$ cat src/rtl/mem_access.sv
// Memory-stage data-access unit: performs EX/MEM loads/stores over a req/ack
// data bus, stalls upstream while busy, and drives the MEM/WB register inputs.
module mem_access #(
  parameter int unsigned TIMEOUT = 255
) (
  input  logic        clk,
  input  logic        reset,
  input  logic        in_valid,
  input  logic        in_memRead,
  input  logic        in_memWrite,
  input  logic [2:0]  in_funct3,
  input  logic [31:0] in_result,
  input  logic [31:0] in_wdata,
  input  logic [4:0]  in_regWAddr,
  input  logic [31:0] in_pc,
  output logic        stall,
  output logic [4:0]  out_regWAddr,
  output logic [31:0] out_result,
  output logic [31:0] out_readData,
  output logic [31:0] out_pc,
  output logic        dmem_req,
  output logic        dmem_we,
  output logic [31:0] dmem_addr,
  output logic [3:0]  dmem_be,
  output logic [31:0] dmem_wdata,
  input  logic        dmem_ack,
  input  logic [31:0] dmem_rdata,
  output logic        misalign_err,
  output logic        bus_err
);

  localparam logic [15:0] TIMEOUT_C = 16'(TIMEOUT);

  typedef enum logic [1:0] {IDLE, BUSY, RESP} state_e;

  state_e      state_q, state_d;
  logic [31:0] addr_q, addr_d;
  logic [3:0]  be_q, be_d;
  logic        we_q, we_d;
  logic [31:0] wdata_q, wdata_d;
  logic [4:0]  rd_q, rd_d;
  logic [2:0]  funct3_q, funct3_d;
  logic [31:0] pc_q, pc_d;
  logic [31:0] rdata_q, rdata_d;
  logic [15:0] cnt_q, cnt_d;
  logic        req_q, req_d;
  logic        misalign_q, misalign_d;
  logic        bus_err_q, bus_err_d;

  // Incoming-instruction decode: legality, alignment and lane steering.
  logic        is_mem, legal_f3, aligned;
  logic [1:0]  k_in;
  logic [3:0]  be_in;
  logic [31:0] wdata_in;

  always_comb begin
    // NOTE: every combinationally written signal gets a default first so no
    // path through the case statements can infer a latch.
    is_mem   = in_memRead | in_memWrite;
    k_in     = in_result[1:0];
    be_in    = 4'b0000;
    wdata_in = 32'h0;
    aligned  = 1'b0;
    case (in_funct3[1:0])
      2'b00: begin
        be_in    = 4'b0001 << k_in;
        wdata_in = {4{in_wdata[7:0]}};
        aligned  = 1'b1;
      end
      2'b01: begin
        be_in    = 4'b0011 << k_in;
        wdata_in = {2{in_wdata[15:0]}};
        aligned  = ~k_in[0];
      end
      2'b10: begin
        be_in    = 4'b1111;
        wdata_in = in_wdata;
        aligned  = (k_in == 2'b00);
      end
      default: ;
    endcase
    if (in_memWrite) legal_f3 = in_funct3 inside {3'b000, 3'b001, 3'b010};
    else             legal_f3 = in_funct3 inside {3'b000, 3'b001, 3'b010, 3'b100, 3'b101};
  end

  // Read-data lane extraction using the captured address and access size.
  logic [31:0] shifted, extracted;

  always_comb begin
    shifted = dmem_rdata >> {addr_q[1:0], 3'b000};
    case (funct3_q)
      3'b000:  extracted = {{24{shifted[7]}}, shifted[7:0]};
      3'b001:  extracted = {{16{shifted[15]}}, shifted[15:0]};
      3'b100:  extracted = {24'h0, shifted[7:0]};
      3'b101:  extracted = {16'h0, shifted[15:0]};
      default: extracted = dmem_rdata;
    endcase
  end

  always_comb begin
    state_d      = state_q;
    addr_d       = addr_q;
    be_d         = be_q;
    we_d         = we_q;
    wdata_d      = wdata_q;
    rd_d         = rd_q;
    funct3_d     = funct3_q;
    pc_d         = pc_q;
    rdata_d      = rdata_q;
    cnt_d        = cnt_q;
    req_d        = req_q;
    misalign_d   = 1'b0;
    bus_err_d    = 1'b0;
    stall        = 1'b0;
    out_regWAddr = 5'd0;
    out_result   = 32'h0;
    out_readData = 32'h0;
    out_pc       = 32'h0;

    case (state_q)
      IDLE: begin
        if (in_valid) begin
          if (!is_mem) begin
            out_regWAddr = in_regWAddr;
            out_result   = in_result;
            out_pc       = in_pc;
          end else if (legal_f3 && aligned) begin
            stall    = 1'b1;
            addr_d   = in_result;
            be_d     = be_in;
            we_d     = in_memWrite;
            wdata_d  = in_memWrite ? wdata_in : 32'h0;
            rd_d     = in_memWrite ? 5'd0 : in_regWAddr;
            funct3_d = in_funct3;
            pc_d     = in_pc;
            rdata_d  = 32'h0;
            cnt_d    = 16'd0;
            req_d    = 1'b1;
            state_d  = BUSY;
          end else begin
            misalign_d = 1'b1;
          end
        end
      end
      BUSY: begin
        stall = 1'b1;
        if (dmem_ack) begin
          rdata_d = we_q ? 32'h0 : extracted;
          req_d   = 1'b0;
          state_d = RESP;
        end else if (cnt_q == TIMEOUT_C) begin
          // Aborted op retires as a bubble-like writeback to x0.
          bus_err_d = 1'b1;
          rd_d      = 5'd0;
          req_d     = 1'b0;
          state_d   = RESP;
        end else begin
          cnt_d = cnt_q + 16'd1;
        end
      end
      RESP: begin
        out_regWAddr = rd_q;
        out_result   = addr_q;
        out_readData = rdata_q;
        out_pc       = pc_q;
        state_d      = IDLE;
      end
      default: state_d = IDLE;
    endcase
  end

  // NOTE: state registers use non-blocking assignments so every flop samples
  // the pre-edge value of its inputs, independent of statement order.
  always_ff @(posedge clk) begin
    if (!reset) begin
      state_q    <= IDLE;
      addr_q     <= 32'h0;
      be_q       <= 4'b0000;
      we_q       <= 1'b0;
      wdata_q    <= 32'h0;
      rd_q       <= 5'd0;
      funct3_q   <= 3'b000;
      pc_q       <= 32'h0;
      rdata_q    <= 32'h0;
      cnt_q      <= 16'd0;
      req_q      <= 1'b0;
      misalign_q <= 1'b0;
      bus_err_q  <= 1'b0;
    end else begin
      state_q    <= state_d;
      addr_q     <= addr_d;
      be_q       <= be_d;
      we_q       <= we_d;
      wdata_q    <= wdata_d;
      rd_q       <= rd_d;
      funct3_q   <= funct3_d;
      pc_q       <= pc_d;
      rdata_q    <= rdata_d;
      cnt_q      <= cnt_d;
      req_q      <= req_d;
      misalign_q <= misalign_d;
      bus_err_q  <= bus_err_d;
    end
  end

  assign dmem_req     = req_q;
  assign dmem_we      = we_q;
  assign dmem_addr    = {addr_q[31:2], 2'b00};
  assign dmem_be      = be_q;
  assign dmem_wdata   = wdata_q;
  assign misalign_err = misalign_q;
  assign bus_err      = bus_err_q;

endmodule
$ cat config.mk
export PLATFORM = asap7
export DESIGN_NAME = mem_access
export DESIGN_NICKNAME = d
export VERILOG_FILES = /design/src/rtl/mem_access.sv
export SDC_FILE = /design/constraint.sdc
export NUM_CORES = 1
export LEC_CHECK = 0
export ABC_CLOCK_PERIOD_IN_PS = 200
export BUFFER_PORTS_ARGS = -buffer_cell BUFx4_ASAP7_75t_R
export CORE_MARGIN = 1.5
export CORE_UTILIZATION = 40
export CORNER = BC
export DETAILED_ROUTE_END_ITERATION = 8
export PLACE_DENSITY = 0.68
export SLEW_MARGIN = 40
export SYNTH_ARGS = -nofsm -noshare
export SYNTH_HDL_FRONTEND = slang
export SYNTH_SLANG_ARGS = --single-unit
export TNS_END_PERCENT = 30
$ cat constraint.sdc
# times in ps, capacitances in fF
create_clock -name clk -period 200 [get_ports clk]
set_clock_uncertainty 15 [all_clocks]
set_input_delay 10 -clock clk [delete_from_list [all_inputs] [get_ports clk]]
set_output_delay 10 -clock clk [all_outputs]
set_load 5 [all_outputs]
==> results of run 1 <==
-- power by group through the flow --
stage / combinational, mW / sequential (mW) / clock (mW)
floorplan: 0.543 / 1.35 / 0
global placement: 0.761 / 1.35 / 0
detailed placement: 0.764 / 1.35 / 0
CTS: 0.923 / 1.31 / 1.25
global route: 1.08 / 1.32 / 1.28
finish: 1.05 / 1.31 / 1.24
-- Yosys cell counts (all sizes together) --
master,instances
AND2,59
AND3,29
AND4,18
AND5,1
AO21,145
AO211,1
AO22,46
AO221,2
AO32,85
AOI21,3
BUF,127
DFFHQN,162
INV,161
NAND2,27
NOR2,30
OA21,32
OA211,90
OA22,1
OAI21,5
OAI22,17
OR2,15
OR3,9
OR4,2
OR5,1
TIELO,1
XNOR2,2
-- through the flow --
stage	power (mW)	instance area [µm²]	hold slack, ps	std cells
after global placement	2.114	162.6	20.78	1467
after global routing	3.677	213.6	0.03180	2010
after CTS	3.485	193.9	-31.16	1808
after detailed placement	2.116	162.6	21.61	1467
final	3.607	213.6	1.176	2010
after floorplan	1.895	128.9	1.192	1072
-- what timing repair did --
| item | 4_1_cts | 5_1_grt |
|---|---|---|
| pin swaps | 36 | 48 |
| setup endpoints to repair | 144 | 251 |
| setup buffers | 1 | 2 |
| cloned | 4 | 7 |
| endpoints found under the hold margin | 160 | 124 |
| hold buffers | 304 | 193 |
| resized for setup | 91 | 167 |
-- flip-flops by register name, summed over array words and instances (netlist names) --
signal,count
rd_q,5
bus_err,1
dmem_req,1
cnt_q,16
dmem_wdata,32
state_q,2
dmem_we,1
misalign_err,1
pc_q,32
dmem_be,4
addr_q,32
funct3_q,3
rdata_q,32
-- path summary, 6_finish.rpt --
path,from,end,cells past startpoint
setup / recovery,state_q[1],out_result[30],5
hold / removal,dmem_rdata[31],rdata_q[31],7
setup reg to reg,state_q[1],rdata_q[30],9
hold reg to reg,rdata_q[20],rdata_q[20],1
-- worst max-delay path: cells and delay by family, from the launching register on --
kind	cells	cell delay, ps
AOI/OAI and AO/OA	1	23
buffers and inverters	3	57
DFF	1	48
and+or+nand+nor	1	27
-- metal layers --
layer,share of wire,routed length (µm),GRT usage
M5,0.040,190,0.03063
M2,0.33,1557,0.2386
M7,0,0,0
M3,0.49,2324,0.2055
M4,0.15,695,0.05845
M6,0.0015,7,0
-- area by class of cell --
cell class / instances / area (µm²)
inverter: 161 / 7.130
tap: 130 / 3.791
clock inverter: 10 / 1.225
fill: 1334 / 100.1
sequential: 162 / 47.25
clock buffer: 22 / 4.709
timing repair buffer: 902 / 83.76
multi-input combinational: 621 / 65.62
tie: 2 / 0.08748
-- logic make-up (layout without fill, tap and decap cells) --
group / count (synthesis) / count (layout) / share of synthesized area
buf+inv: 288 / 1095 / 0.1312
flops: 162 / 162 / 0.3686
xor+xnor: 2 / 2 / 0.002503
simple gates: 191 / 192 / 0.1345
other cells: 1 / 2 / 0.0003413
compound gates: 427 / 427 / 0.3628
==> results.toml, run 1 <==
[floorplan]
core_area_um2 = 313.7
dieArea_um2 = 436.7
ioPinCount = 316
die_w_um = 20.90
rows = 65
die_h_um = 20.90
start_util = 0.4085

[global_routing]
grt_pass1_vias = 11690
grt_pass1_wl_um = 6149
grt_usage = 0.1087
gr-total-overflow = 0
grt_start_max_net_pins = 70

[power]
power_frac_clock = 0.345
vdd.ir_drop.worst_v = 0.006926
switching_share = 0.2830
combinationalPowerShare = 0.291
power_switching_mw = 1.021
p_leak_nw = 151.6
seqPwrFrac = 0.364
p_per_area_nw_per_um2 = 16890
internal_power_mw = 2.586

[route]
wl_um = 4775
drtPass1Iterations = 4
vias = 14300
wl_per_cell_um = 2.376
viasPerCell = 7.114
drc_errors = 0
drt_iter0_drc = 299
antenna_left = 0

[cts]
clockBufferDepth = 2
clkTransAtPathRegs_ps = 13
h-tree-depth = 4
clk_latency_ps = 63
cts-buffers-inserted = 17
clock-sinks = 162
root_buffer = "BUFx4"
cts_tree = "done"

[worst_setup_path]
crit_path_end_kind = "output port"
arrival_ps = 224
path_class = "flip-flop to output port"
cpPeakStageDelay_ps = 48
cp_max_fo = 19
cp-start-kind = "flip-flop"
worst_path_max_delay_cell = "DFFHQNx2"
rrSetupSlack_ps = -35
crit_chain = "AND3x4, BUFx12f, BUFx6f, AO32x1, BUFx4"
required_ps = 175

[synth]
synth-seq-cells = 162
syn_inst = 1071
ys_types = 33
syn-cell-area_um2 = 128.1
synth_warnings = 1
synth_top_area_cell = "DFFHQNx1"
ys_seq_area_frac = 0.3686
synthTopCellsByArea = "DFFHQNx1, AO21x1, OA211x2, AO32x1, BUFx2"
synth.top_cell.area_share = 0.3686
syn_avg_cell_area_um2 = 0.1196

[sta]
finalCritPeriodShare = 1.245
max_freq_mhz = 4017
maxSlewViolCount = 0
slew_headroom = 0.6121
setup_slack_ps = -48.94
fin_tns_setup_ps = -6238
setup_viol = 246
worst_pin_slew_ps = 124.1
rsz0062_at_grt = "yes"
post-route-min-period_ps = 248.9
finalHoldViolations = 0

[finish]
fin_util = 0.6809
final_common_cell = "BUFx2"
n_antenna_cell = 0
syn2layout_area_growth_pct = 66.67
drive_above_1_share = 0.6191
final_nets = 2009
most-common-layout-cells = "BUFx2, BUFx4, DFFHQNx1, INVx1, AO21x1"

[status]
status = "finished, violations left"
violations = "negative setup slack"

[job]
cap_violations = 0

[worst_hold_path]
hold_class = "input pin to flip-flop"

[placed_design]
hpwl_um = 2779
place_ws_ps = -19.42
gp_congestion = 0.5808
io_buffer_count = 313
(Power assumes the default switching activity.)
==> run 2: changes to the inputs <==
Settings changed: PLACE_DENSITY 0.68 to not set, PLACE_DENSITY_LB_ADDON set to 0.2.
==> run 2 against run 1 <==
  * Cell area rose by 2.3%
  * Core utilization is 1.6 points higher
  * Clock power grew 3%
  * Via count rose by 1.2%
  * Count of clock-buffer cells in the layout rose by 3
  * Highest routed layer is now M7
  * Critical path depth up 1
  * The run still ends with negative setup slack unresolved
  * Sequential power hardly changed
  * Largest power group unchanged
  * Wire length up 1.7%
  * Cell count is 1.4% higher
  * Worst setup slack better by 6.0 ps
  * Combinational power is essentially flat
==> results.toml, run 2 (same netlist as run 1, synthesis figures left out) <==
[status]
status = "finished, violations left"
violations = "negative setup slack"

[worst_hold_path]
hold-path-endpoint = "rdata_q[18]"
hold_class = "input pin to flip-flop"
hold_depth = 7
hp-start = "dmem_rdata[18]"

[cts]
h-tree-depth = 4
cts_tree = "done"
clk_latency_ps = 64
clock-sinks = 162
cts-buffers-inserted = 17
root_buffer = "BUFx4"
clockBufferDepth = 2
clkTransAtPathRegs_ps = 13

[sta]
post-route-min-period_ps = 243.0
max_freq_mhz = 4115
setup_viol = 231
worst_pin_slew_ps = 82.06
finalCritPeriodShare = 1.215
setup_slack_ps = -42.99
slew_headroom = 0.7436
fin_tns_setup_ps = -5049
finalHoldViolations = 0
rsz0062_at_grt = "yes"
fin_hold_ws_ps = 2.147
maxSlewViolCount = 0

[power]
p_leak_nw = 158.6
p_per_area_nw_per_um2 = 16860
vdd.ir_drop.worst_v = 0.007288
power_mw = 3.683

[worst_setup_path]
rrSetupSlack_ps = -24
timing.rr.start = "state_q[1]"
cp-start-kind = "flip-flop"
path_class = "flip-flop to output port"
r2r_end = "cnt_q[6]"
required_ps = 175
crit_path_end_kind = "output port"
arrival_ps = 218
r2r_cells = 9
cp_max_fo = 7

[finish]
final_common_cell = "BUFx2"
nFillCells = 1373
final_nets = 2038
syn2layout_area_growth_pct = 70.53
n_antenna_cell = 0
drive_above_1_share = 0.6276
most-common-layout-cells = "BUFx2, BUFx4, DFFHQNx1, INVx1, AO21x1"

[floorplan]
core_area_um2 = 313.7
rows = 65
start_util = 0.4085
dieArea_um2 = 436.7
die_h_um = 20.90
die_w_um = 20.90
ioPinCount = 316

[route]
drt_iter0_drc = 349
drtPass1Iterations = 4
wl_per_cell_um = 2.381
vias = 14470
viasPerCell = 7.097
wl_um = 4855
antenna_left = 0
drc_errors = 0

[placed_design]
hpwl_um = 2877
io_buffer_count = 313
gp_congestion = 0.5766

[global_routing]
grt_usage = 0.1164
grt_pass1_vias = 12320
grt_pass1_wl_um = 6532
gr-total-overflow = 0
grt_start_max_net_pins = 55

[job]
cap_violations = 0
[run 2: cell types whose count changed in the layout (fill, tap and decap cells not counted), moves of 2 or more]
cell | previous run | this run
AO21x1 | 142 | 139
BUFx3 | 52 | 65
INVx6 | 3 | 0
BUFx4f | 7 | 11
BUFx4 | 222 | 213
BUFx6f | 116 | 130
BUFx24 | 2 | 4
AO21x2 | 3 | 6
BUFx10 | 18 | 16
BUFx12f | 8 | 16
BUFx2 | 496 | 500
[run 2: how the worst max path moves through the flow]
stage                from          endpoint  depth (start not counted)
6_report       state_q[1]    out_result[16]                          6
5_1_grt        state_q[1]    out_result[16]                          6
4_1_cts        state_q[0]  out_readData[25]                          6
3_5_place_dp     cnt_q[4]          cnt_q[8]                          6
3_3_place_gp     cnt_q[4]          cnt_q[8]                          6
2_1_floorplan  state_q[1]         cnt_q[11]                          8
[run 2: repair_timing]
| action | in CTS | in global routing |
|---|---|---|
| gates resized for setup | 204 | 90 |
| setup buffers | 3 | 6 |
| pin swaps | 50 | 69 |
| setup endpoints to repair | 172 | 248 |
| cloned | 11 | 8 |
| hold buffers | 306 | 192 |
| endpoints found under the hold margin | 157 | 125 |
[run 2: power by group]
group          internal (mW)  switching, mW
logic                  0.618          0.466
registers               1.29         0.0211
clock network          0.764          0.519
total                   2.68           1.01
[run 2: final cells by class]
class	instances	area (µm²)	share of cell area
repair buffers	931	88.27	0.4039
multi-input cells	621	65.86	0.3014
flip-flops and latches	162	47.25	0.2162
inverters	161	7.130	0.03263
clock buffers	25	5.293	0.02422
well taps	130	3.791	0.01735
clock inverters	7	0.8456	0.003870
tie cells	2	0.08748	0.0004003
[run 2: critical path, stage by stage, from the launching register on]
cell and delay, ps:
DFFHQNx2 47, INVx2 10, BUFx6f 15, AND2x6 22, BUFx6f 17, AO32x1 23, BUFx6f 16
[run 2: stage by stage]
step           area [µm²]  setup slack [ps]    util  std cells
2_1_floorplan       128.9            -14.23       -       1072
3_3_place_gp        164.5            -8.868  0.5244       1481
3_5_place_dp        164.5            -10.15  0.5244       1481
4_1_cts             199.9            -42.10  0.6372       1833
5_1_grt             218.5            -50.47  0.6966       2039
6_report            218.5            -42.99  0.6966       2039
[run 2: metal layers]
layer / track usage / up-vias / wire (µm)
M1: - / 5424 / -
M7: 0 / - / 2
M6: 0 / 2 / 1
M4: 0.05114 / 237 / 695
M5: 0.03110 / 4 / 217
M3: 0.2314 / 1327 / 2377
M2: 0.2540 / 7477 / 1562
==> run 3: changes to the inputs <==
Settings changed: ABC_AREA set to 1, REMOVE_ABC_BUFFERS set to 1.
==> run 3 against run 2 <==
  * Wire length grew 4.4%
  * Cell area increased by 7.7%
  * The run still ends with negative setup slack unresolved
  * Highest routed layer is now M5
  * Maximum frequency fell by 7.7%
  * Worst setup slack worse by 20 ps
  * Sequential power barely moved
  * Critical endpoint is now out_result[24]
  * Die area increased by 9.1%
  * Non-clock buffer count up 33
==> results.toml, run 3 <==
[status]
status = "finished, violations left"
violations = "negative setup slack"

[cts]
clkTransAtPathRegs_ps = 13
cts-buffers-inserted = 17
clock-sinks = 162
clockBufferDepth = 2
clk_latency_ps = 64
root_buffer = "BUFx4"
h-tree-depth = 4
cts_tree = "done"

[worst_setup_path]
r2r_cells = 8
rrSetupSlack_ps = -19
timing.rr.start = "state_q[0]"
cp-start-kind = "flip-flop"
crit_path_end_kind = "output port"
path_class = "flip-flop to output port"
cp_max_fo = 7
required_ps = 175
r2r_end = "addr_q[2]"
arrival_ps = 238

[global_routing]
gr-total-overflow = 0
grt_start_max_net_pins = 102
grt_usage = 0.1091
grt_pass1_wl_um = 6817
grt_pass1_vias = 12850

[synth]
synth_warnings = 1
synth_commonest_cells = "OA21x2, INVx1, DFFHQNx1"
ys.flop_type = "DFFHQNx1"
syn_avg_cell_area_um2 = 0.1160
ys_seq_area_frac = 0.3330
syn-cell-area_um2 = 141.9
synth.top_cell.area_share = 0.3330
syn_inst = 1223
synth-seq-cells = 162
synth_top_area_cell = "DFFHQNx1"
ys_types = 30
synth.most_common_cell = "OA21x2"
synth-async-reset-ratio = 0
synthTopCellsByArea = "DFFHQNx1, OA21x2, NAND2x1, AO32x1, BUFx2"

[power]
p_leak_nw = 175.2
p_per_area_nw_per_um2 = 15660
vdd.ir_drop.worst_v = 0.007170
power_mw = 3.687

[job]
cap_violations = 0

[route]
viasPerCell = 6.782
wl_um = 5067
drtPass1Iterations = 4
drt_iter0_drc = 239
wl_per_cell_um = 2.272
drc_errors = 0
vias = 15120
antenna_left = 0

[sta]
rsz0062_at_grt = "yes"
setup_slack_ps = -63.14
slew_headroom = 0.7255
fin_tns_setup_ps = -6794
setup_viol = 249
post-route-min-period_ps = 263.1
finalCritPeriodShare = 1.316
finalHoldViolations = 0
fin_hold_ws_ps = 2.792
maxSlewViolCount = 0
max_freq_mhz = 3800
worst_pin_slew_ps = 87.85

[placed_design]
hpwl_um = 3008
place_inst = 1653
io_buffer_count = 313
post_dp_cell_area_um2 = 179.9
gp_congestion = 0.5721
place_ws_ps = -10.39

[floorplan]
die_w_um = 21.83
core_area_um2 = 350.1
dieArea_um2 = 476.7
rows = 69
die_h_um = 21.83
ioPinCount = 316
start_util = 0.4053

[finish]
fin_util = 0.6724
n_antenna_cell = 0
final_nets = 2221
stdcell_count = 2230
most-common-layout-cells = "BUFx2, BUFx4, OA21x2, INVx1, DFFHQNx1"
final_area_um2 = 235.4
final_common_cell = "BUFx2"
syn2layout_area_growth_pct = 65.92
drive_above_1_share = 0.6104

[worst_hold_path]
hold-path-endpoint = "rdata_q[10]"
hold_depth = 7
hold_class = "input pin to flip-flop"
hp-start = "dmem_rdata[10]"
run 3: changes by cell type after synthesis, moves of 33 or more:
cell / delta
AND3x1: +33
AO21x1: -101
AOI21x1: +60
OA21x2: +168
OA211x2: -85
NOR2x1: +39
NAND2x1: +74
run 3: critical path, cell delays in order (launching register included):
cell and delay, ps:
DFFHQNx2 42, BUFx3 16, AND3x4 18, INVx4 6
NOR2x2 9, BUFx6f 19, BUFx4f 17, AO32x1 26
BUFx6f 16
run 3: cell type report:
| type | count | area, µm² |
|---|---|---|
| Fill cell | 1580 | 114.7 |
| Timing Repair Buffer | 964 | 91.26 |
| Multi-Input combinational cell | 747 | 77.80 |
| Sequential cell | 162 | 47.25 |
| Inverter | 185 | 8.252 |
| Clock buffer | 27 | 6.284 |
| Tap cell | 138 | 4.024 |
| Clock inverter | 5 | 0.4520 |
| Tie cell | 2 | 0.08748 |
run 3: where the power goes:
group | internal (mW) | leakage [nW] | switching, mW
clock | 0.911 | 6.46 | 0.515
sequential | 1.28 | 26.7 | 0.0166
combinational | 0.536 | 142 | 0.424
total | 2.73 | 175 | 0.956
run 3: timing repair:
| item | 4_1_cts | 5_1_grt |
|---|---|---|
| hold endpoints to repair | 160 | 94 |
| resized for setup | 169 | 111 |
| gates cloned | 9 | 9 |
| endpoints found under the setup margin | 161 | 247 |
| pin swaps | 92 | 35 |
| hold buffers | 341 | 172 |
| setup buffers | 4 | 11 |
run 3: kinds of logic after synthesis:
family          Yosys count  share of synthesized area
other cells               1                  0.0003083
buf+inv                 313                     0.1260
compound gates          445                     0.3413
simple gates            297                     0.1938
flops                   162                     0.3330
xor+xnor                  5                   0.005652
run 3: how the worst max path moves through the flow:
stage	start	endpoint	slack [ps]	cells past startpoint
3_3_place_gp	state_q[0]	out_pc[16]	-9	6
4_1_cts	state_q[1]	out_regWAddr[2]	-56	7
2_1_floorplan	state_q[0]	dmem_wdata[10]	-447	5
5_1_grt	state_q[0]	out_result[22]	-71	8
6_report	state_q[0]	out_result[24]	-63	8
3_5_place_dp	state_q[0]	out_pc[10]	-10	6
run 3: layer usage:
metal | track usage | up-vias | share of wire | routed length (µm)
M1 | - | 5779 | - | -
M3 | 0.2143 | 1179 | 0.48 | 2453
M4 | 0.02923 | 200 | 0.11 | 549
M2 | 0.2549 | 7965 | 0.37 | 1861
M7 | 0 | - | 0 | 0
M6 | 0 | 0 | 0 | 0
M5 | 0.03307 | 0 | 0.040 | 201
